The PDK used here is IHP SG13G2 with a modified .lib file: the timing, capacitance and power values were changed, while the .lef, .gds and wire RC files are unchanged. All results below are for the modified .lib, and differ from what the original PDK gives.

--- config.mk ---
export PLATFORM = ihp-sg13g2
export DESIGN_NAME = mpadd16_seq
export DESIGN_NICKNAME = d
export VERILOG_FILES = /design/src/rtl/mpadd16_pkg.sv /design/src/rtl/mpadd16_seq_adder16.sv /design/src/rtl/mpadd16_seq.sv
export SDC_FILE = /design/constraint.sdc
export NUM_CORES = 1
export LEC_CHECK = 0
export BUFFER_PORTS_ARGS = -buffer_cell sg13g2_buf_2
export CAP_MARGIN = 20
export CORE_ASPECT_RATIO = 0.8
export CORE_MARGIN = 24
export CORE_UTILIZATION = 58
export CTS_BUF_LIST = sg13g2_buf_8
export CTS_CLUSTER_SIZE = 8
export DETAILED_ROUTE_END_ITERATION = 6
export LIB_FILES = /design/modified/sg13g2_stdcell_typ_1p20V_25C.lib
export PLACE_DENSITY = 0.93
export SLEW_MARGIN = 20
export SYNTH_ARGS = -nofsm -noshare
export SYNTH_HDL_FRONTEND = slang
export SYNTH_SLANG_ARGS = --single-unit
--- constraint.sdc ---
create_clock -name clk -period 3.9 [get_ports clk]
set_input_delay 0 -clock clk [delete_from_list [all_inputs] [get_ports clk]]
set_output_delay 0 -clock clk [all_outputs]
set_load 0.005 [all_outputs]
--- src/rtl/mpadd16_pkg.sv ---
// Shared definitions for the multi-precision add/subtract sequencer.
//   LIMB_W  : width of one operand limb
//   state_t : sequencer state (IDLE waits for limb 0, CHAIN is mid-operation)
//   OP_SUB  : value of in_sub that selects A-B
package mpadd16_pkg;

  localparam int LIMB_W = 16;

  localparam logic OP_SUB = 1'b1;

  typedef enum logic {
    ST_IDLE  = 1'b0,
    ST_CHAIN = 1'b1
  } state_t;

endpackage

--- src/rtl/mpadd16_seq_adder16.sv ---
// adder16: combinational 16-bit adder with carry in/out.
// Ports:
//   a, b  in  16  addends
//   cin   in  1   carry in
//   sum   out 16  a + b + cin (low 16 bits)
//   cout  out 1   carry out of bit 15
module adder16 (
  input  logic [15:0] a,
  input  logic [15:0] b,
  input  logic        cin,
  output logic [15:0] sum,
  output logic        cout
);

  assign {cout, sum} = {1'b0, a} + {1'b0, b} + {16'b0, cin};

endmodule

--- src/rtl/mpadd16_seq.sv ---
// mpadd16_seq: multi-precision add/subtract sequencer around adder16.
// Operand limbs arrive least-significant first on a valid/ready stream; the
// inter-limb carry is kept in a register, and each result limb leaves through
// a single output register stage with index, last, carry-out and overflow.
// Ports:
//   clk, rst_n            clock, synchronous active-low reset
//   in_valid/in_ready     input limb handshake
//   in_x, in_y            operand A / B limb
//   in_sub                1 = A-B, 0 = A+B (sampled on limb 0 only)
//   out_valid/out_ready   output limb handshake
//   out_sum, out_idx      result limb and its index
//   out_last              result limb is the most significant one
//   out_cout, out_ovf     final carry / signed overflow (meaningful with out_last)
//   busy                  an operation is mid-chain
module mpadd16_seq
  import mpadd16_pkg::*;
#(
  parameter int NWORDS = 4,
  parameter int IDXW   = 2
) (
  input  logic              clk,
  input  logic              rst_n,
  input  logic              in_valid,
  output logic              in_ready,
  input  logic [15:0]       in_x,
  input  logic [15:0]       in_y,
  input  logic              in_sub,
  output logic              out_valid,
  input  logic              out_ready,
  output logic [15:0]       out_sum,
  output logic [IDXW-1:0]   out_idx,
  output logic              out_last,
  output logic              out_cout,
  output logic              out_ovf,
  output logic              busy
);

  localparam logic [IDXW-1:0] LAST_IDX = IDXW'(NWORDS - 1);

  state_t            r_state;
  state_t            w_state_nxt;
  logic [IDXW-1:0]   r_idx;
  logic              r_carry;
  logic              r_sub;

  logic              w_accept;
  logic              w_first;
  logic              w_is_last;
  logic              w_sub_eff;
  logic              w_cin;
  logic [LIMB_W-1:0] w_y;
  logic [LIMB_W-1:0] w_sum;
  logic              w_cout;
  logic              w_ovf;

  // The output register can take a new limb when empty or being drained now.
  assign in_ready  = ~out_valid | out_ready;
  assign w_accept  = in_valid & in_ready;
  assign w_first   = (r_idx == '0);
  assign w_is_last = (r_idx == LAST_IDX);

  // Subtraction is A + ~B + 1: the +1 enters as carry-in of limb 0 only.
  assign w_sub_eff = ((w_first ? in_sub : r_sub) == OP_SUB);
  assign w_y       = in_y ^ {LIMB_W{w_sub_eff}};
  assign w_cin     = w_first ? w_sub_eff : r_carry;

  adder16 u_adder16 (
    .a    (in_x),
    .b    (w_y),
    .cin  (w_cin),
    .sum  (w_sum),
    .cout (w_cout)
  );

  // Overflow uses the inverted B limb, so one rule covers add and subtract.
  assign w_ovf = (in_x[LIMB_W-1] == w_y[LIMB_W-1]) & (w_sum[LIMB_W-1] != in_x[LIMB_W-1]);

  assign busy = (r_state == ST_CHAIN);

  always_comb begin
    w_state_nxt = r_state;
    case (r_state)
      ST_IDLE:  if (w_accept)              w_state_nxt = ST_CHAIN;
      ST_CHAIN: if (w_accept && w_is_last) w_state_nxt = ST_IDLE;
      default:                             w_state_nxt = ST_IDLE;
    endcase
  end

  always_ff @(posedge clk) begin
    if (!rst_n) begin
      r_state   <= ST_IDLE;
      r_idx     <= '0;
      r_carry   <= 1'b0;
      r_sub     <= 1'b0;
      out_valid <= 1'b0;
      out_sum   <= '0;
      out_idx   <= '0;
      out_last  <= 1'b0;
      out_cout  <= 1'b0;
      out_ovf   <= 1'b0;
    end else begin
      r_state <= w_state_nxt;
      if (w_accept) begin
        if (w_first) r_sub <= in_sub;
        r_carry   <= w_cout;
        r_idx     <= w_is_last ? '0 : r_idx + 1'b1;
        out_valid <= 1'b1;
        out_sum   <= w_sum;
        out_idx   <= r_idx;
        out_last  <= w_is_last;
        out_cout  <= w_is_last & w_cout;
        out_ovf   <= w_is_last & w_ovf;
      end else if (out_ready) begin
        out_valid <= 1'b0;
      end
    end
  end

endmodule

--- ihp-sg13g2_excerpts/config.mk ---
# From ihp-sg13g2/config.mk (excerpt)
# A value set with ?= is a default, which the design's own settings replace.
export DONT_USE_CELLS += \
sg13g2_lgcp_1 \
sg13g2_sighold \
sg13g2_slgcp_1 \
sg13g2_dfrbp_2
export IO_PLACER_V ?= Metal2
export IO_PLACER_H ?= Metal3
export CORE_MARGIN ?= 17.5
export PLACE_DENSITY ?= 0.65
export MIN_ROUTING_LAYER    ?= Metal2
export MAX_ROUTING_LAYER    ?= Metal5
--- ihp-sg13g2_excerpts/tech.lef ---
# From ihp-sg13g2/lef/sg13g2_tech.lef (excerpt)
LAYER Metal1
  TYPE ROUTING ;
  DIRECTION HORIZONTAL ;
  PITCH 0.42 ;
  WIDTH 0.16 ;
END Metal1
LAYER Metal2
  TYPE ROUTING ;
  DIRECTION VERTICAL ;
  PITCH 0.48 ;
  WIDTH 0.20 ;
END Metal2
LAYER Metal3
  TYPE ROUTING ;
  DIRECTION HORIZONTAL ;
  PITCH 0.42 ;
  WIDTH 0.20 ;
END Metal3
LAYER Metal4
  TYPE ROUTING ;
  DIRECTION VERTICAL ;
  PITCH 0.48 ;
  WIDTH 0.20 ;
END Metal4
LAYER Metal5
  TYPE ROUTING ;
  DIRECTION HORIZONTAL ;
  PITCH 0.42 ;
  WIDTH 0.20 ;
END Metal5
# From ihp-sg13g2/lef/sg13g2_stdcell.lef (excerpt)
SITE CoreSite
  CLASS CORE ;
  SIZE 0.48 BY 3.78 ;
END CoreSite
--- ihp-sg13g2_excerpts/setRC.tcl ---
# From ihp-sg13g2/setRC.tcl (excerpt)
# Resistance in kohm and capacitance in pF, per um of wire. Final timing uses extracted values instead.
set_layer_rc -layer Metal2 -resistance 2.53519E-03 -capacitance 1.69121E-04
set_layer_rc -layer Metal3 -resistance 1.54329E-03 -capacitance 1.82832E-04
set_layer_rc -layer Metal4 -resistance 6.31424E-04 -capacitance 1.66454E-04
set_layer_rc -layer Metal5 -resistance 6.84051E-04 -capacitance 8.57431E-05
set_wire_rc -signal -resistance 2.07259E-03 -capacitance 1.73072E-04
set_wire_rc -clock -resistance 2.48603E-03 -capacitance 1.44812E-04
--- ihp-sg13g2_excerpts/modified/cells.lib ---
/* modified .lib: these are not the original PDK's values */
/* An excerpt, not the whole library; the values are the modified ones that the flow read. Cells:
   for some kinds of gate, the type with the most total area after synthesis of the first run. It
   also covers part of the worst setup path after synthesis of the first run. Delay tables are given
   for some arcs of that path, cut to the rows and columns near its slews and loads. Of an arc's
   conditions, only those that set its delay on the path are kept. The other tables are samples, cut
   to their first index points. Other cells, attributes and tables are omitted. */
/* /design/modified/sg13g2_stdcell_typ_1p20V_25C.lib (modified) */
library (sg13g2_stdcell_typ_1p20V_25C) {
  delay_model : table_lookup;
  capacitive_load_unit (1,pf);
  leakage_power_unit : "1pW";
  time_unit : "1ns";
  voltage_unit : "1V";
  nom_voltage : 1.2;
  power_lut_template (POWER_7x7ds1) {
    variable_1 : input_transition_time;
    variable_2 : total_output_net_capacitance;
  }
  lu_table_template (TIMING_DELAY_7x7ds1) {
    variable_1 : input_net_transition;
    variable_2 : total_output_net_capacitance;
  }
  power_lut_template (passive_POWER_7x1ds1) {
    variable_1 : input_transition_time;
  }
  cell (sg13g2_a21oi_1) {
    area : 9.072;
    cell_leakage_power : 133.938;
    pin (Y) {
      direction : "output";
      function : "!((A1*A2)+B1)";
      internal_power () {
        related_pin : "B1";
        rise_power (POWER_7x7ds1) {
          index_1 ("0.0186, 0.0966, 0.174");
          index_2 ("0.001, 0.0234, 0.039");
          values ( \
            "0.00242526, 0.00290915, 0.00286451", \
            "0.00236097, 0.00264001, 0.00269195", \
            "0.00252751, 0.00255723, 0.00262158" \
          );
        }
      }
    }
    pin (A1) {
      direction : "input";
      capacitance : 0.00217002;
    }
    pin (A2) {
      direction : "input";
      capacitance : 0.00219563;
    }
    pin (B1) {
      direction : "input";
      capacitance : 0.00207237;
    }
  }
  cell (sg13g2_a22oi_1) {
    area : 10.8486;
    pin (Y) {
      direction : "output";
      function : "!((A1*A2)+(B1*B2))";
      timing () {
        related_pin : "B2";
        timing_sense : negative_unate;
        timing_type : combinational;
        when : "(A1 * !A2)";
        cell_rise (TIMING_DELAY_7x7ds1) {
          index_1 ("0.0186, 0.0966");
          index_2 ("0.001, 0.0234");
          values ( \
            "0.048388, 0.179479", \
            "0.0759511, 0.214486" \
          );
        }
      }
    }
    pin (A1) {
      direction : "input";
      capacitance : 0.0022346;
    }
    pin (A2) {
      direction : "input";
      capacitance : 0.0022289;
    }
    pin (B1) {
      direction : "input";
      capacitance : 0.00218727;
    }
    pin (B2) {
      direction : "input";
      capacitance : 0.00217108;
    }
  }
  cell (sg13g2_and2_1) {
    area : 9.072;
    cell_leakage_power : 202.287;
    pin (X) {
      direction : "output";
      function : "(A*B)";
    }
    pin (A) {
      direction : "input";
      capacitance : 0.00249171;
    }
    pin (B) {
      direction : "input";
      capacitance : 0.0024854;
    }
  }
  cell (sg13g2_and3_1) {
    area : 12.7008;
    pin (X) {
      direction : "output";
      function : "(A*B*C)";
      timing () {
        related_pin : "C";
        timing_sense : positive_unate;
        timing_type : combinational;
        cell_rise (TIMING_DELAY_7x7ds1) {
          index_1 ("0.174, 0.3294");
          index_2 ("0.001, 0.0234");
          values ( \
            "0.271947, 0.409841", \
            "0.328374, 0.471588" \
          );
        }
      }
    }
    pin (A) {
      direction : "input";
      capacitance : 0.00248501;
    }
    pin (B) {
      direction : "input";
      capacitance : 0.00246412;
    }
    pin (C) {
      direction : "input";
      capacitance : 0.00247203;
    }
  }
  cell (sg13g2_buf_1) {
    area : 7.2576;
    cell_leakage_power : 127.968;
    pin (X) {
      direction : "output";
      function : "A";
    }
    pin (A) {
      direction : "input";
      capacitance : 0.00151647;
    }
  }
  cell (sg13g2_buf_8) {
    area : 23.5872;
    pin (X) {
      direction : "output";
      function : "A";
      timing () {
        related_pin : "A";
        timing_sense : positive_unate;
        timing_type : combinational;
        cell_fall (TIMING_DELAY_7x7ds1) {
          index_1 ("0.0186, 0.0966");
          index_2 ("0.001, 0.1872, 0.312");
          values ( \
            "0.0769098, 0.156872, 0.200448", \
            "0.122242, 0.20368, 0.247329" \
          );
        }
      }
    }
    pin (A) {
      direction : "input";
      capacitance : 0.00573907;
    }
  }
  cell (sg13g2_dfrbpq_1) {
    area : 48.9888;
    cell_leakage_power : 566.673;
    pin (Q) {
      direction : "output";
      function : "IQ";
      timing () {
        related_pin : "CLK";
        timing_sense : non_unate;
        timing_type : rising_edge;
        cell_fall (TIMING_DELAY_7x7ds1) {
          index_1 ("0.0186, 0.0966");
          index_2 ("0.001, 0.0234");
          values ( \
            "0.202113, 0.273945", \
            "0.251381, 0.323377" \
          );
        }
      }
    }
    pin (CLK) {
      direction : "input";
      capacitance : 0.00224344;
      internal_power () {
        rise_power (passive_POWER_7x1ds1) {
          index_1 ("0.0186, 0.0966, 0.174");
          values ( \
            "0.013698, 0.013219, 0.0132518" \
          );
        }
      }
    }
    pin (D) {
      direction : "input";
      capacitance : 0.00114989;
    }
    pin (RESET_B) {
      direction : "input";
      capacitance : 0.00412019;
    }
    ff (IQ,IQN) {
      clear : "RESET_B'";
      clocked_on : "CLK";
      next_state : "D";
    }
  }
  cell (sg13g2_inv_1) {
    area : 5.4432;
    cell_leakage_power : 72.4537;
    pin (Y) {
      direction : "output";
      function : "!(A)";
      timing () {
        related_pin : "A";
        timing_sense : negative_unate;
        timing_type : combinational;
        cell_rise (TIMING_DELAY_7x7ds1) {
          index_1 ("0.0186, 0.0966, 0.174");
          index_2 ("0.001, 0.0234");
          values ( \
            "0.0357826, 0.147721", \
            "0.0693101, 0.221639", \
            "0.0860592, 0.280192" \
          );
        }
      }
    }
    pin (A) {
      direction : "input";
      capacitance : 0.00246601;
    }
  }
  cell (sg13g2_mux2_1) {
    area : 18.144;
    cell_leakage_power : 359.655;
    pin (X) {
      direction : "output";
      function : "(!S*A0)+(S*A1)";
      timing () {
        related_pin : "A0";
        timing_sense : positive_unate;
        timing_type : combinational;
        cell_rise (TIMING_DELAY_7x7ds1) {
          index_1 ("0.0186, 0.0966");
          index_2 ("0.001, 0.0234");
          values ( \
            "0.101091, 0.191455", \
            "0.146533, 0.237323" \
          );
        }
      }
    }
    pin (A0) {
      direction : "input";
      capacitance : 0.00186297;
    }
    pin (A1) {
      direction : "input";
      capacitance : 0.00193269;
    }
    pin (S) {
      direction : "input";
      capacitance : 0.00338371;
    }
  }
  cell (sg13g2_nand2_1) {
    area : 7.2576;
    cell_leakage_power : 95.8698;
    pin (Y) {
      direction : "output";
      function : "!(A*B)";
    }
    pin (A) {
      direction : "input";
      capacitance : 0.0024819;
    }
    pin (B) {
      direction : "input";
      capacitance : 0.00256118;
    }
  }
  cell (sg13g2_nand3_1) {
    area : 9.072;
    pin (Y) {
      direction : "output";
      function : "!(A*B*C)";
      timing () {
        related_pin : "B";
        timing_sense : negative_unate;
        timing_type : combinational;
        cell_fall (TIMING_DELAY_7x7ds1) {
          index_1 ("0.0186, 0.0966, 0.174");
          index_2 ("0.001, 0.0234");
          values ( \
            "0.0586463, 0.207507", \
            "0.087231, 0.245372", \
            "0.106081, 0.280072" \
          );
        }
      }
    }
    pin (A) {
      direction : "input";
      capacitance : 0.0024766;
    }
    pin (B) {
      direction : "input";
      capacitance : 0.00258816;
    }
    pin (C) {
      direction : "input";
      capacitance : 0.00256209;
    }
  }
  cell (sg13g2_nor2_1) {
    area : 7.2576;
    cell_leakage_power : 143.458;
    pin (Y) {
      direction : "output";
      function : "!(A+B)";
    }
    pin (A) {
      direction : "input";
      capacitance : 0.00270621;
    }
    pin (B) {
      direction : "input";
      capacitance : 0.00259796;
    }
  }
  cell (sg13g2_nor3_2) {
    area : 16.3296;
    pin (Y) {
      direction : "output";
      function : "!(A+B+C)";
      timing () {
        related_pin : "C";
        timing_sense : negative_unate;
        timing_type : combinational;
        cell_rise (TIMING_DELAY_7x7ds1) {
          index_1 ("0.0186, 0.0966, 0.174");
          index_2 ("0.001, 0.0468, 0.078");
          values ( \
            "0.0828732, 0.453812, 0.699459", \
            "0.124454, 0.506282, 0.753212", \
            "0.149986, 0.561072, 0.8079" \
          );
        }
      }
    }
    pin (A) {
      direction : "input";
      capacitance : 0.00512612;
    }
    pin (B) {
      direction : "input";
      capacitance : 0.0051191;
    }
    pin (C) {
      direction : "input";
      capacitance : 0.00495895;
    }
  }
  cell (sg13g2_o21ai_1) {
    area : 9.072;
    cell_leakage_power : 141.837;
    pin (Y) {
      direction : "output";
      function : "!((A1+A2)*B1)";
      timing () {
        related_pin : "A2";
        timing_sense : negative_unate;
        timing_type : combinational;
        cell_rise (TIMING_DELAY_7x7ds1) {
          index_1 ("0.0186, 0.0966, 0.174");
          index_2 ("0.001, 0.0234");
          values ( \
            "0.10878, 0.402437", \
            "0.163489, 0.468705", \
            "0.201888, 0.533439" \
          );
        }
      }
    }
    pin (A1) {
      direction : "input";
      capacitance : 0.00246123;
    }
    pin (A2) {
      direction : "input";
      capacitance : 0.00243864;
    }
    pin (B1) {
      direction : "input";
      capacitance : 0.00234303;
    }
  }
  cell (sg13g2_or2_1) {
    area : 9.072;
    cell_leakage_power : 162.002;
    pin (X) {
      direction : "output";
      function : "(A+B)";
      timing () {
        related_pin : "A";
        timing_sense : positive_unate;
        timing_type : combinational;
        cell_rise (TIMING_DELAY_7x7ds1) {
          index_1 ("0.0186, 0.0966");
          index_2 ("0.001, 0.0234");
          values ( \
            "0.0665127, 0.144362", \
            "0.110366, 0.188833" \
          );
        }
      }
    }
    pin (A) {
      direction : "input";
      capacitance : 0.00214781;
    }
    pin (B) {
      direction : "input";
      capacitance : 0.00199849;
    }
  }
  cell (sg13g2_tiehi) {
    area : 7.2576;
    cell_leakage_power : 134.133;
    pin (L_HI) {
      direction : "output";
      function : "1";
    }
  }
  cell (sg13g2_xnor2_1) {
    area : 14.5152;
    cell_leakage_power : 334.999;
    pin (Y) {
      direction : "output";
      function : "!(A^B)";
      timing () {
        related_pin : "B";
        timing_sense : positive_unate;
        timing_type : combinational;
        when : "A";
        cell_fall (TIMING_DELAY_7x7ds1) {
          index_1 ("0.0186, 0.0966, 0.174");
          index_2 ("0.001, 0.0234, 0.039");
          values ( \
            "0.130931, 0.297006, 0.412798", \
            "0.189204, 0.35967, 0.475863", \
            "0.227041, 0.399614, 0.515766" \
          );
        }
      }
      internal_power () {
        related_pin : "B";
        rise_power (POWER_7x7ds1) {
          index_1 ("0.0186, 0.0966, 0.174");
          index_2 ("0.001, 0.0234, 0.039");
          values ( \
            "0.0159889, 0.0159224, 0.0155597", \
            "0.0153111, 0.015628, 0.015551", \
            "0.0153223, 0.015656, 0.0155455" \
          );
        }
      }
    }
    pin (A) {
      direction : "input";
      capacitance : 0.00562179;
    }
    pin (B) {
      direction : "input";
      capacitance : 0.00508831;
    }
  }
}
The following results are with the modified .lib, not the original.
---- After elaboration in Yosys (flattened, before gate mapping) ----
Index checks and enable logic that the tools add are counted.
operators by class
  order comparisons ....................... 0
  mux-type cells .......................... 8
  shifts and indexed selects .............. 0
  $add $sub $neg .......................... 3
  bitwise gates (word level) .............. 8
  multiply operators ...................... 0
  divide/modulo/power cells ............... 0
  reductions and logical operators ........ 3
  eq/ne operators ......................... 3
operators by type and width
  cell                                                            count
  16-bit by 16-bit adder with 17-bit output                       1
  17-bit by 1-bit adder with 17-bit output                        1
  16-bit bitwise XOR                                              1
  1-bit two-way mux                                               6
  1-bit AND                                                       4
  2-bit by 1-bit adder with 2-bit output (second input constant)  1
  2-bit equality test (second input constant)                     1
  2-bit logical NOT                                               1
  2-bit two-way mux                                               1
  1-bit NOT                                                       2
  1-bit case mux with 2 select lines                              1
  2-bit nonzero test                                              1
  1-bit equality test                                             1
  1-bit logical AND                                               1
  1-bit != test                                                   1
  1-bit OR                                                        1
storage, ports and cells
  logic and storage cells ................. 35
  ROM bits ................................ 0
  output and inout port bits .............. 24
  bits in writable memories ............... 0
  flip-flop bits (word level) ............. 27
  latch bits .............................. 0
  memories kept ........................... 0

---- Depth between registers and ports, before layout ----
Gate-level depths: netlist of the first run.
  word-level depth ........................ 8
  gate-level depth with buffers ........... 15

---- By module ----
From an unflattened synthesis of the first run, not the netlist that was laid out.
unflattened totals
  cells, all modules ...................... 269
  area total of the unflattened synthesis .. 3938.9 um2
modules (own cells, without submodules)
  module       area an instance (um2)  sequential area each (um2)  times used  cells each
  mpadd16_seq  2641.8                  1322.7                      1           155
  adder16      1297.2                  0.0                         1           114

---- Least setup slack after synthesis of the first run ----
OpenSTA, ideal clock, no wires.
  kind .................................... register -> register
  start point ............................. reg r_idx[0]
  end point ............................... reg out_sum[10]
  arrival time ............................ 2.711 ns
  data required time ...................... 3.714 ns
  stages on the path, launching flop included .. 15
  setup slack ............................. 1.002 ns
  clock period less this slack ............ 2.898 ns
  cell sequence ........................... dfrbpq_1 buf_8 o21ai_1 o21ai_1 buf_4 xnor2_1 o21ai_1 and3_1 o21ai_1 a22oi_1 nand3_1 o21ai_1 xnor2_1 nor2_1 nor3_2
on the way
  word-level cells in the longest chain between the ends .. 5
  elaborated cells between the ends (all ways) .. 6
ends and longest elaborated chain
  what                                          RTL line                   source
  from (decl)                                   mpadd16_seq.sv:42          logic [IDXW-1:0] r_idx;
  from (signal assigned)                        mpadd16_seq.sv:106         r_idx <= w_is_last ? '0 : r_idx + 1'b1;
  2-bit logical NOT (*)                         mpadd16_seq.sv:59          assign w_first = (r_idx == '0);
  1-bit two-way mux                             -
  16-bit bitwise XOR                            mpadd16_seq.sv:64          assign w_y = in_y ^ {LIMB_W{w_sub_eff}};
  16-bit by 16-bit adder with 17-bit output     mpadd16_seq_adder16.sv:15  assign {cout, sum} = {1'b0, a} + {1'b0, b} + {16'b0, cin};
  17-bit by 1-bit adder with 17-bit output (*)  mpadd16_seq_adder16.sv:15
  to (signal assigned)                          mpadd16_seq.sv:108         out_sum <= w_sum;
  to (decl)                                     mpadd16_seq.sv:30          output logic [15:0] out_sum,
Every way passes the cells marked *; elsewhere a longest branch is shown, timed or not.
A chain may end at the register's enable or synchronous reset.

---- Final worst setup path of the first run ----
Same ends and word-level chain as after synthesis.

---- Use of the excerpt's cells after synthesis of the first run ----
cells by type
  library cell                   count  area of all instances (um2)
  dfrbpq_1                       27     1322.7
  xnor2_1                        32     464.5
  a21oi_1                        40     362.9
  nand2_1                        45     326.6
  nor2_1                         42     304.8
  o21ai_1                        31     281.2
  buf_1                          26     188.7
  nand3_1                        18     163.3
  inv_1                          18     98.0
  or2_1                          9      81.6
  and2_1                         8      72.6
  mux2_1                         4      72.6
  a22oi_1                        6      65.1
  and3_1                         4      50.8
  buf_8                          1      23.6
  nor3_2                         1      16.3
  tiehi                          1      7.3
  types not in the excerpt (13)  71     818.3
  total                          384    4720.8

---- Worst setup path after synthesis of the first run, arc by arc ----
OpenSTA, ideal clock, no wires.
start of the path
  kind .................................... register -> register
  clock arrival at the launching flip-flop .. 0.0000 ns
arcs
  library cell  timing arc  transitions   input transition (ns)  fanout  output load (pF)  cell delay (ns)
  dfrbpq_1      CLK -> Q    rise -> fall  0.0000                 1       0.0056            0.2052
  buf_8         A -> X      fall -> fall  0.0364                 7       0.0197            0.0954
  o21ai_1       A2 -> Y     fall -> rise  0.0288                 2       0.0050            0.1679
  o21ai_1       B1 -> Y     rise -> fall  0.1648                 1       0.0024            0.1288
  buf_4         A -> X      fall -> fall  0.0971                 8       0.0311            0.1479
  xnor2_1       B -> Y      fall -> fall  0.0494                 3       0.0098            0.2200
  o21ai_1       A2 -> Y     fall -> rise  0.1412                 3       0.0077            0.2819
  and3_1        C -> X      rise -> rise  0.2366                 2       0.0045            0.3164
  o21ai_1       A1 -> Y     rise -> fall  0.0731                 1       0.0021            0.1305
  a22oi_1       B2 -> Y     fall -> rise  0.0721                 5       0.0132            0.1415
  nand3_1       B -> Y      rise -> fall  0.1514                 4       0.0085            0.1571
  o21ai_1       A2 -> Y     fall -> rise  0.1174                 1       0.0056            0.2387
  xnor2_1       A -> Y      rise -> rise  0.1950                 1       0.0027            0.2448
  nor2_1        B -> Y      rise -> fall  0.1451                 1       0.0048            0.1177
  nor3_2        C -> Y      fall -> rise  0.0813                 1       0.0011            0.1175
end of the path
  arrival time ............................ 2.7114 ns
  data required time ...................... 3.7136 ns
  setup slack ............................. 1.0022 ns

The following results are with the modified .lib, not the original.
==> results of run 1 <==
what timing repair did:
action,CTS,global route
setup endpoints to repair,0,1
hold buffers,0,0
setup buffers,0,1
registers in the layout (all words and copies together), names as in the netlist:
signal / flops
out_cout: 1
out_ovf: 1
out_valid: 1
busy: 1
out_sum: 16
out_idx: 2
r_carry: 1
r_idx: 2
out_last: 1
r_sub: 1
per-layer routing:
metal | vias to the layer above | GRT usage, % | wire, um
Metal1 | 1450 | - | -
Metal2 | 1199 | 19.19 | 5373
Metal3 | 70 | 11.08 | 4491
Metal4 | 0 | 0 | 354
Metal5 | - | 0 | 0
cells in the mapped netlist (all sizes together):
library cell	number	area share, %
nand3	18	3.5
or4	1	0.31
dfrbpq	27	28
nand3b	4	1.1
nand2b	11	2.1
and2	8	1.5
nand4	5	1.2
nor2b	8	1.5
mux2	4	1.5
a21oi	41	8.0
nand2	45	6.9
and3	4	1.1
buf	29	5.0
xor2	12	3.7
a21o	6	1.6
inv	18	2.1
nor2	42	6.5
o21ai	31	6.0
a22oi	6	1.4
xnor2	32	9.8
tiehi	1	0.15
a221oi	8	2.5
nor3	13	2.7
or3	1	0.27
or2	9	1.7
worst min-delay path by stage:
stage,from,endpoint,slack (ns)
after CTS,in_valid,out_valid,0.06
final,in_valid,out_valid,0.06
after detailed placement,in_valid,out_valid,0.23
after global placement,in_valid,out_valid,0.23
after global routing,in_valid,out_valid,0.07
after floorplan,out_ready,in_ready,0.09
worst reg2reg max path, stage by stage (launching register included):
cell and delay, ns:
dfrbpq_1 0.30, o21ai_1 0.28, o21ai_1 0.25, buf_1 0.23, buf_1 0.23, xnor2_1 0.36, nand2_1 0.15, nor3_1 0.21
or4_1 0.23, nand3_1 0.21, o21ai_1 0.32, xnor2_1 0.29, nor2_1 0.17, nor3_2 0.14
power by group:
group          switching [W]  internal [W]
logic               0.000152      0.000212
registers          0.0000107      0.000512
clock network      0.0000543      0.000190
layout make-up:
class	instances	area [sq um]	share of cell area (%)
clock buffers	5	117.9	2.146
clock inverters	1	5.443	0.09904
inverters	18	97.98	1.783
multi-input cells	309	3057	55.63
flip-flops and latches	27	1323	24.07
tie cells	27	196.0	3.566
repair buffers	81	698.5	12.71
stage by stage:
stage / hold slack [ns] / utilization, % / area (sq um) / cells
floorplan: 0.08522 / - / 4910 / 410
global placement: 0.2277 / 70.38 / 5363 / 461
detailed placement: 0.2347 / 70.38 / 5363 / 461
CTS: 0.05786 / 72.00 / 5487 / 467
global route: 0.06799 / 72.12 / 5496 / 468
finish: 0.06256 / 72.12 / 5496 / 468
logic make-up after synthesis:
family | after synthesis | synth area share, %
AOI/OAI and AO/OA | 92 | 19.40
xor gates and xnor gates | 44 | 13.53
buffers and inverters | 47 | 7.072
DFF | 27 | 28.02
muxes | 4 | 1.537
other | 1 | 0.1537
and+or+nand+nor | 169 | 30.29
==> flow_results.xml, run 1 <==
<?xml version="1.0" encoding="UTF-8"?>
<metrics>
  <group name="synth">
    <metric name="synthesis.area_per_instance" unit="sq um">12.29</metric>
    <metric name="yosys_register_bits" unit="">27</metric>
    <metric name="yosys_warnings" unit="">1</metric>
    <metric name="post_synth_inst_count" unit="">384</metric>
    <metric name="seq_area_frac_synth" unit="%">28.02</metric>
    <metric name="post_synth_instance_area" unit="sq um">4721</metric>
    <metric name="ys_types" unit="">30</metric>
  </group>
  <group name="critical_path">
    <metric name="rr_startpoint" unit="">r_idx[0]</metric>
    <metric name="timing.critical_path.to_type" unit="">register</metric>
    <metric name="critPathBufInv" unit="">2</metric>
    <metric name="r2r_slack" unit="ns">0.36</metric>
    <metric name="timing.critical_path.slowest_stage_cell" unit="">xnor2_1</metric>
    <metric name="critPathCapture" unit="">out_sum[10]</metric>
    <metric name="slowest_delay" unit="ns">0.36</metric>
    <metric name="crit_top_cell" unit="">o21ai_1</metric>
    <metric name="worst-r2r-cell-count" unit="">13</metric>
    <metric name="critPathTopFamily" unit="">simple AND/OR/NAND/NOR gates</metric>
    <metric name="worstPathCellList" unit="">o21ai_1, o21ai_1, buf_1, buf_1, xnor2_1, nand2_1, nor3_1, or4_1, nand3_1, o21ai_1, xnor2_1, nor2_1, nor3_2</metric>
    <metric name="critical_path.startpoint_type" unit="">register</metric>
    <metric name="crit_arrival" unit="ns">3.52</metric>
    <metric name="critical_path_depth" unit="">13</metric>
    <metric name="crit_fanout" unit="">8</metric>
    <metric name="worst-endpoint-required" unit="ns">3.88</metric>
    <metric name="worst_r2r_endpoint" unit="">out_sum[10]</metric>
    <metric name="crit_type" unit="">reg2reg</metric>
    <metric name="worst_setup_path_startpoint" unit="">r_idx[0]</metric>
  </group>
  <group name="detailed_routing">
    <metric name="via_per_inst" unit="">5.810</metric>
    <metric name="routed_wl" unit="um">10220</metric>
    <metric name="drtAntennaViolNets" unit="">0</metric>
    <metric name="remaining_drc_errors" unit="">0</metric>
    <metric name="routed-via-count" unit="">2719</metric>
    <metric name="drt_first_iter_violations" unit="">161</metric>
    <metric name="avgRoutedWirePerCell" unit="um">21.84</metric>
    <metric name="first_pass_iters" unit="">5</metric>
  </group>
  <group name="global_route">
    <metric name="grt_pass1_vias" unit="">2760</metric>
    <metric name="globalRoute.totalOverflow" unit="">0</metric>
    <metric name="largest_net_degree_at_the_start_of_global_routing" unit="">9</metric>
    <metric name="grt_pass1_wl" unit="um">16450</metric>
    <metric name="grt_usage" unit="%">7.313</metric>
    <metric name="initial_antenna_violation_count" unit="">0</metric>
  </group>
  <group name="timing">
    <metric name="hold_viol" unit="">0</metric>
    <metric name="totalNegativeSetupSlack" unit="ns">0</metric>
    <metric name="fanout_violations" unit="">0</metric>
    <metric name="finalSetupViolations" unit="">0</metric>
    <metric name="timing.slew.headroom" unit="%">81.66</metric>
    <metric name="final.period_utilization" unit="%">90.80</metric>
    <metric name="worst_slew_pin_slew" unit="ns">0.4600</metric>
    <metric name="final.min_clock_period" unit="ns">3.541</metric>
    <metric name="grt_setup_unrepaired" unit="">no</metric>
    <metric name="clock-skew-final" unit="ns">0.004749</metric>
    <metric name="fin_worst_setup_slack" unit="ns">0.3589</metric>
    <metric name="max_freq" unit="MHz">282.4</metric>
    <metric name="final-max-slew-violation-count" unit="">0</metric>
  </group>
  <group name="floorplanning">
    <metric name="well_taps" unit="">0</metric>
    <metric name="fp.dieH" unit="um">128.7</metric>
    <metric name="core_region_area" unit="sq um">7620</metric>
    <metric name="die-area" unit="sq um">19160</metric>
    <metric name="num_io_pins" unit="">61</metric>
    <metric name="start_util" unit="%">61.95</metric>
    <metric name="row_count" unit="">20</metric>
    <metric name="die_width" unit="um">148.9</metric>
  </group>
  <group name="clock_network">
    <metric name="cts.reportedPaths.clkPinSlew" unit="ns">0.03</metric>
    <metric name="cts_tree" unit="">built</metric>
    <metric name="cts_inserted_buffers" unit="">5</metric>
    <metric name="cts.root.buffer_cell" unit="">buf_8</metric>
    <metric name="cts_resized" unit="">0</metric>
    <metric name="max-clock-path-buffers" unit="">2</metric>
    <metric name="htree_num_levels" unit="">2</metric>
    <metric name="clock_sinks" unit="">27</metric>
    <metric name="clock_latency" unit="ns">0.17</metric>
  </group>
  <group name="min_path">
    <metric name="hold_path.class" unit="">in2reg</metric>
    <metric name="whs_path_depth" unit="">3</metric>
  </group>
  <group name="layout">
    <metric name="layout_commonest_cell" unit="">buf_2</metric>
    <metric name="layout.filler_cells" unit="">400</metric>
    <metric name="fin_nets" unit="">506</metric>
    <metric name="flow.area_growth_from_synthesis" unit="%">16.41</metric>
    <metric name="most-common-layout-cells" unit="">buf_2 (61), nand2_1 (45), nor2_1 (42), a21oi_1 (40), xnor2_1 (32)</metric>
    <metric name="drive_above_1_share" unit="%">14.53</metric>
    <metric name="antenna-diode-count" unit="">0</metric>
  </group>
  <group name="power_and_ir_drop">
    <metric name="report.power.total" unit="W">0.001131</metric>
    <metric name="ir_drop" unit="uV">1338</metric>
    <metric name="power_density_normalized_to_cell_area" unit="nW/um^2">205.8</metric>
    <metric name="total_leakage_power" unit="nW">293.9</metric>
  </group>
  <group name="run">
    <metric name="timing.max_cap.violations" unit="">0</metric>
  </group>
  <group name="placement">
    <metric name="placement.setup.worst_slack" unit="ns">0.4338</metric>
    <metric name="hpwl" unit="um">8425</metric>
    <metric name="place.port_buffers" unit="">60</metric>
    <metric name="gp_congestion" unit="">0.5392</metric>
  </group>
  <group name="status">
    <metric name="status" unit="">finished, final reports clean</metric>
  </group>
</metrics>
(Power assumes the default switching activity.)
==> run 2, diff against run 1 <==
MAX_ROUTING_LAYER = Metal4   (was not set)
The following results are with the modified .lib, not the original.
==> flow_results.xml, run 2 (same netlist as run 1, synthesis figures left out) <==
<?xml version="1.0" encoding="UTF-8"?>
<metrics>
  <group name="timing">
    <metric name="final.period_utilization" unit="%">89.73</metric>
    <metric name="hold_viol" unit="">0</metric>
    <metric name="final-max-slew-violation-count" unit="">0</metric>
    <metric name="worst_slew_pin_slew" unit="ns">0.4516</metric>
    <metric name="grt_setup_unrepaired" unit="">no</metric>
    <metric name="fin_worst_setup_slack" unit="ns">0.4006</metric>
    <metric name="finalSetupViolations" unit="">0</metric>
    <metric name="clock-skew-final" unit="ns">0.004221</metric>
    <metric name="timing.slew.headroom" unit="%">81.99</metric>
    <metric name="max_freq" unit="MHz">285.8</metric>
    <metric name="final.min_clock_period" unit="ns">3.499</metric>
    <metric name="totalNegativeSetupSlack" unit="ns">0</metric>
    <metric name="fanout_violations" unit="">0</metric>
  </group>
  <group name="clock_network">
    <metric name="cts_tree" unit="">built</metric>
    <metric name="clock_latency" unit="ns">0.17</metric>
    <metric name="cts_hold_buffers" unit="">0</metric>
    <metric name="cts.reportedPaths.clkPinSlew" unit="ns">0.03</metric>
    <metric name="max-clock-path-buffers" unit="">2</metric>
    <metric name="cts.root.buffer_cell" unit="">buf_8</metric>
    <metric name="clock_sinks" unit="">27</metric>
    <metric name="cts_inserted_buffers" unit="">5</metric>
    <metric name="cts_resized" unit="">0</metric>
    <metric name="htree_num_levels" unit="">2</metric>
    <metric name="post_cts.repair.setup_buffers" unit="">0</metric>
  </group>
  <group name="layout">
    <metric name="layout_commonest_cell" unit="">buf_2</metric>
    <metric name="reg_top3" unit="">out_sum (16), out_idx (2), r_idx (2)</metric>
    <metric name="largest_register_ffs" unit="">16</metric>
    <metric name="most-common-layout-cells" unit="">buf_2 (61), nand2_1 (45), nor2_1 (42), a21oi_1 (40), xnor2_1 (32)</metric>
    <metric name="regMostFlops" unit="">out_sum</metric>
    <metric name="antenna-diode-count" unit="">0</metric>
    <metric name="flow.area_growth_from_synthesis" unit="%">16.41</metric>
    <metric name="drive_above_1_share" unit="%">14.53</metric>
    <metric name="post-route-cell-area" unit="sq um">5496</metric>
    <metric name="fin_nets" unit="">506</metric>
  </group>
  <group name="critical_path">
    <metric name="crit_type" unit="">reg2reg</metric>
    <metric name="crit_arrival" unit="ns">3.48</metric>
    <metric name="worst-endpoint-required" unit="ns">3.88</metric>
    <metric name="critical_path.startpoint_type" unit="">register</metric>
    <metric name="timing.critical_path.to_type" unit="">register</metric>
    <metric name="crit_fanout" unit="">8</metric>
  </group>
  <group name="run">
    <metric name="timing.max_cap.violations" unit="">0</metric>
  </group>
  <group name="global_route">
    <metric name="largest_net_degree_at_the_start_of_global_routing" unit="">9</metric>
    <metric name="grt_pass1_vias" unit="">2781</metric>
    <metric name="initial_antenna_violation_count" unit="">0</metric>
    <metric name="grt_usage" unit="%">10.19</metric>
    <metric name="globalRoute.totalOverflow" unit="">0</metric>
    <metric name="grt_pass1_wl" unit="um">16460</metric>
  </group>
  <group name="floorplanning">
    <metric name="core_region_area" unit="sq um">7620</metric>
    <metric name="fp.dieH" unit="um">128.7</metric>
    <metric name="num_io_pins" unit="">61</metric>
    <metric name="die_width" unit="um">148.9</metric>
    <metric name="row_count" unit="">20</metric>
    <metric name="die-area" unit="sq um">19160</metric>
    <metric name="well_taps" unit="">0</metric>
    <metric name="start_util" unit="%">61.95</metric>
  </group>
  <group name="detailed_routing">
    <metric name="drt_first_iter_violations" unit="">153</metric>
    <metric name="routed-via-count" unit="">2747</metric>
    <metric name="remaining_drc_errors" unit="">0</metric>
    <metric name="drtAntennaViolNets" unit="">0</metric>
    <metric name="avgRoutedWirePerCell" unit="um">21.87</metric>
    <metric name="first_pass_iters" unit="">5</metric>
    <metric name="routed_wl" unit="um">10240</metric>
    <metric name="via_per_inst" unit="">5.870</metric>
  </group>
  <group name="power_and_ir_drop">
    <metric name="ir_drop" unit="uV">1340</metric>
    <metric name="power_density_normalized_to_cell_area" unit="nW/um^2">205.8</metric>
    <metric name="total_leakage_power" unit="nW">293.9</metric>
  </group>
  <group name="placement">
    <metric name="place.port_buffers" unit="">60</metric>
    <metric name="placement.cell_area" unit="sq um">5363</metric>
    <metric name="placement.setup.worst_slack" unit="ns">0.4338</metric>
    <metric name="hpwl" unit="um">8425</metric>
    <metric name="gp_congestion" unit="">0.6633</metric>
  </group>
  <group name="min_path">
    <metric name="hold_path.class" unit="">in2reg</metric>
  </group>
  <group name="status">
    <metric name="status" unit="">finished, final reports clean</metric>
  </group>
</metrics>
-- run 2: cell counts in the layout (fill, tap and decap cells not counted) --
No cell type changed its count.
-- run 2: final timing paths --
kind	from	to	slack (ns)	depth (start not counted)
max reg2reg	r_idx[0]	out_sum[10]	0.40	13
min reg2reg	out_sum[1]	out_sum[1]	0.36	2
min	in_valid	out_valid	0.06	3
max	r_idx[0]	out_sum[10]	0.40	13
-- run 2: power breakdown --
group          switching [W]  total (W)  internal, W
logic               0.000151   0.000364     0.000212
clock network      0.0000538   0.000244     0.000190
registers          0.0000108   0.000523     0.000512
-- run 2: area by class of cell --
class                           instances  area [sq um]
Inverter                               18         97.98
Clock buffer                            5         117.9
Clock inverter                          1         5.443
Timing Repair Buffer                   81         698.5
Fill cell                             400          2125
Sequential cell                        27          1323
Tie cell                               27         196.0
Multi-Input combinational cell        309          3057
-- run 2: routing by layer --
layer | vias up | global-route usage, % | routed length [um]
Metal5 | - | - | 0
Metal4 | 0 | 0 | 396
Metal3 | 71 | 11.08 | 4508
Metal2 | 1225 | 19.19 | 5331
Metal1 | 1451 | - | -
-- run 2: through the flow --
step / util [%] / cells / hold slack [ns] / power [W]
finish: 72.12 / 468 / 0.06189 / 0.001131
global route: 72.12 / 468 / 0.06799 / 0.001182
CTS: 72.00 / 467 / 0.05786 / 0.001130
detailed placement: 70.38 / 461 / 0.2347 / 0.0008855
global placement: 70.38 / 461 / 0.2277 / 0.0008722
floorplan: - / 410 / 0.08522 / 0.0007881
-- run 2: critical path, stage by stage (launching register included) --
cell and delay (ns):
dfrbpq_1 0.29, o21ai_1 0.27, o21ai_1 0.25, buf_1 0.22, buf_1 0.23, xnor2_1 0.37
nand2_1 0.15, nor3_1 0.20, or4_1 0.22, nand3_1 0.21, o21ai_1 0.32, xnor2_1 0.29
nor2_1 0.16, nor3_2 0.14
==> run 3, diff against run 2 <==
ABC_AREA = 1   (was not set)
CORE_UTILIZATION = 55   (was 58)
The following results are with the modified .lib, not the original.
==> flow_results.xml, run 3 <==
<?xml version="1.0" encoding="UTF-8"?>
<metrics>
  <group name="placement">
    <metric name="place.port_buffers" unit="">60</metric>
    <metric name="hpwl" unit="um">6440</metric>
    <metric name="gp_congestion" unit="">0.6373</metric>
  </group>
  <group name="timing">
    <metric name="final.period_utilization" unit="%">73.50</metric>
    <metric name="max_freq" unit="MHz">348.9</metric>
    <metric name="clock-skew-final" unit="ns">0.001983</metric>
    <metric name="grt_setup_unrepaired" unit="">no</metric>
    <metric name="final.min_clock_period" unit="ns">2.866</metric>
    <metric name="finalSetupViolations" unit="">0</metric>
    <metric name="hold_viol" unit="">0</metric>
    <metric name="timing.slew.headroom" unit="%">88.53</metric>
    <metric name="fanout_violations" unit="">0</metric>
    <metric name="totalNegativeSetupSlack" unit="ns">0</metric>
    <metric name="final-max-slew-violation-count" unit="">0</metric>
    <metric name="worst_slew_pin_slew" unit="ns">0.2876</metric>
  </group>
  <group name="synth">
    <metric name="ys_types" unit="">22</metric>
    <metric name="synth-xor-area-share" unit="%">12.02</metric>
    <metric name="post-synth-top-area-fraction" unit="%">37.77</metric>
    <metric name="yosys.area.top_type" unit="">dfrbpq_1</metric>
    <metric name="yosys-top-cells-area" unit="">dfrbpq_1 (38%), xnor2_1 (8.7%), a21oi_1 (8.5%), nand2_1 (8.5%), o21ai_1 (6.0%)</metric>
    <metric name="synth.mux.area_fraction" unit="%">0</metric>
    <metric name="seq_area_frac_synth" unit="%">37.77</metric>
    <metric name="yosys_warnings" unit="">1</metric>
    <metric name="synthesis.area_per_instance" unit="sq um">13.63</metric>
    <metric name="synthSimpleGateAreaFrac" unit="%">23.63</metric>
    <metric name="post-synth-top-count-cell" unit="">nand2_1</metric>
    <metric name="synth.cells.most_frequent" unit="">nand2_1 (41), a21oi_1 (33), dfrbpq_1 (27), inv_1 (27), o21ai_1 (23)</metric>
    <metric name="post_synth_inst_count" unit="">257</metric>
    <metric name="dominant_synthesized_flop_cell" unit="">dfrbpq_1</metric>
    <metric name="yosys_register_bits" unit="">27</metric>
    <metric name="post_synth_instance_area" unit="sq um">3502</metric>
    <metric name="synth_compound_gate_area_share" unit="%">17.82</metric>
    <metric name="synth_comb_area_leader" unit="">simple AND/OR/NAND/NOR gates</metric>
  </group>
  <group name="layout">
    <metric name="reg_top3" unit="">out_sum (16), out_idx (2), r_idx (2)</metric>
    <metric name="regMostFlops" unit="">out_sum</metric>
    <metric name="largest_register_ffs" unit="">16</metric>
    <metric name="layout_commonest_cell" unit="">buf_2</metric>
    <metric name="flow.area_growth_from_synthesis" unit="%">23.73</metric>
    <metric name="seq_area" unit="sq um">1323</metric>
    <metric name="multi_input_comb_area" unit="sq um">1872</metric>
    <metric name="drive_above_1_share" unit="%">25.78</metric>
    <metric name="most-common-layout-cells" unit="">buf_2 (60), nand2_1 (41), a21oi_1 (33), inv_1 (28)</metric>
    <metric name="layout.filler_cells" unit="">308</metric>
    <metric name="antenna-diode-count" unit="">0</metric>
    <metric name="fin_nets" unit="">391</metric>
  </group>
  <group name="floorplanning">
    <metric name="row_count" unit="">18</metric>
    <metric name="start_util" unit="%">57.96</metric>
    <metric name="fp.dieH" unit="um">119.4</metric>
    <metric name="core_region_area" unit="sq um">6042</metric>
    <metric name="well_taps" unit="">0</metric>
    <metric name="num_io_pins" unit="">61</metric>
    <metric name="die_width" unit="um">137.2</metric>
    <metric name="die-area" unit="sq um">16380</metric>
  </group>
  <group name="status">
    <metric name="status" unit="">finished, final reports clean</metric>
  </group>
  <group name="clock_network">
    <metric name="cts_hold_buffers" unit="">0</metric>
    <metric name="htree_num_levels" unit="">2</metric>
    <metric name="cts_resized" unit="">0</metric>
    <metric name="clock_sinks" unit="">27</metric>
    <metric name="max-clock-path-buffers" unit="">2</metric>
    <metric name="post_cts.repair.setup_buffers" unit="">0</metric>
    <metric name="cts_tree" unit="">built</metric>
    <metric name="clock_latency" unit="ns">0.17</metric>
    <metric name="cts.root.buffer_cell" unit="">buf_8</metric>
    <metric name="cts.reportedPaths.clkPinSlew" unit="ns">0.03</metric>
    <metric name="cts_inserted_buffers" unit="">5</metric>
  </group>
  <group name="detailed_routing">
    <metric name="remaining_drc_errors" unit="">0</metric>
    <metric name="drtAntennaViolNets" unit="">0</metric>
    <metric name="routed_wl" unit="um">7465</metric>
    <metric name="avgRoutedWirePerCell" unit="um">21.15</metric>
    <metric name="drt_first_iter_violations" unit="">76</metric>
    <metric name="first_pass_iters" unit="">4</metric>
    <metric name="via_per_inst" unit="">5.286</metric>
    <metric name="routed-via-count" unit="">1866</metric>
  </group>
  <group name="min_path">
    <metric name="hold_path_end" unit="">busy</metric>
    <metric name="whs_path_depth" unit="">3</metric>
    <metric name="hold_path.class" unit="">in2reg</metric>
    <metric name="min_from" unit="">rst_n</metric>
  </group>
  <group name="power_and_ir_drop">
    <metric name="total_leakage_power" unit="nW">238.4</metric>
    <metric name="ir_drop" unit="uV">3812</metric>
    <metric name="power_density_normalized_to_cell_area" unit="nW/um^2">234.8</metric>
    <metric name="report.power.total" unit="W">0.001017</metric>
  </group>
  <group name="global_route">
    <metric name="largest_net_degree_at_the_start_of_global_routing" unit="">9</metric>
    <metric name="grt_pass1_vias" unit="">1919</metric>
    <metric name="initial_antenna_violation_count" unit="">0</metric>
    <metric name="globalRoute.totalOverflow" unit="">0</metric>
    <metric name="grt_usage" unit="%">8.755</metric>
    <metric name="grt_pass1_wl" unit="um">11820</metric>
  </group>
  <group name="critical_path">
    <metric name="timing.critical_path.to_type" unit="">register</metric>
    <metric name="worst-endpoint-required" unit="ns">3.90</metric>
    <metric name="r2r_slack" unit="ns">1.03</metric>
    <metric name="crit_type" unit="">reg2reg</metric>
    <metric name="crit_arrival" unit="ns">2.87</metric>
    <metric name="worst_r2r_endpoint" unit="">out_ovf</metric>
    <metric name="critical_path.startpoint_type" unit="">register</metric>
    <metric name="worst-r2r-cell-count" unit="">24</metric>
    <metric name="rr_startpoint" unit="">r_idx[0]</metric>
    <metric name="crit_fanout" unit="">8</metric>
  </group>
  <group name="run">
    <metric name="timing.max_cap.violations" unit="">0</metric>
  </group>
</metrics>
[run 3: changes by cell type in the layout (fill, tap and decap cells not counted), moves of 7 or more]
cell      previous run  this run
nor2_1              42        13
nand2_2              0        14
nor3_1              12         0
nand3_1             18         7
xnor2_1             32        21
inv_1               19        28
or2_1                9         0
a221oi_1             8         0
buf_1               20        12
nor2b_1              8         0
o21ai_1             31        23
a21oi_1             40        33
a21oi_2              1         8
[run 3: how the worst max path moves through the flow]
stage | start | to | cells after the start
6_report | r_idx[0] | out_ovf | 24
5_1_grt | r_idx[0] | out_cout | 23
4_1_cts | r_idx[0] | out_ovf | 24
3_5_place_dp | r_idx[0] | out_ovf | 24
3_3_place_gp | r_idx[0] | out_cout | 23
2_1_floorplan | r_idx[0] | out_sum[13] | 25
[run 3: logic make-up after synthesis]
group                  Yosys count
AO/OA/AOI/OAI                   64
AND/OR/NAND/NOR                 98
buffers and inverters           38
flip-flops                      27
other                            1
XOR/XNOR                        29
[run 3: cell type report]
| cell class | instances | area share (%) |
|---|---|---|
| sequential | 27 | 30.53 |
| inverter | 30 | 4.313 |
| timing repair buffer | 72 | 14.57 |
| clock inverter | 1 | 0.1256 |
| clock buffer | 5 | 2.722 |
| multi-input combinational | 191 | 43.22 |
| tie | 27 | 4.523 |
[run 3: report_power, final]
| group | total [W] | switching, W | internal [W] |
|---|---|---|---|
| sequential | 0.000515 | 0.00000935 | 0.000506 |
| combinational | 0.000261 | 0.000103 | 0.000157 |
| clock | 0.000241 | 0.0000513 | 0.000190 |
| total | 0.00102 | 0.000164 | 0.000853 |
[run 3: stage by stage]
step | instance area (sq um) | utilization [%] | instances | worst slack (ns) | hold WS, ns
after detailed placement | 4209 | 69.67 | 347 | 1.074 | 0.2393
final | 4333 | 71.71 | 353 | 1.034 | 0.06142
after CTS | 4333 | 71.71 | 353 | 1.050 | 0.05661
after floorplan | 3690 | - | 283 | 1.726 | 0.07661
after global routing | 4333 | 71.71 | 353 | 0.7102 | 0.06829
after global placement | 4209 | 69.67 | 347 | 1.334 | 0.2283
[run 3: metal layers]
| layer | routed length (um) | up-vias | global-route usage (%) |
|---|---|---|---|
| Metal5 | 0 | - | - |
| Metal3 | 3068 | 57 | 9.152 |
| Metal1 | - | 1007 | - |
| Metal4 | 291 | 0 | 0.3679 |
| Metal2 | 4105 | 802 | 16.61 |
[run 3: critical path, stage by stage (launching register included)]
cell and delay [ns]:
dfrbpq_1 0.30, inv_8 0.07, nand3_1 0.17, nand2_2 0.13, buf_1 0.28, xnor2_1 0.33
nand2_1 0.15, nand2_2 0.08, a21oi_2 0.08, a21oi_2 0.09, nand2_2 0.07, a21oi_2 0.09
nand2_2 0.08, a21oi_2 0.09, nand2_2 0.06, nand2_2 0.05, nand2_2 0.06, nand2_2 0.06
nand2_2 0.06, a21oi_2 0.08, nand2_2 0.08, nand2_1 0.06, a21oi_1 0.08, nand2_1 0.05
a21oi_1 0.06
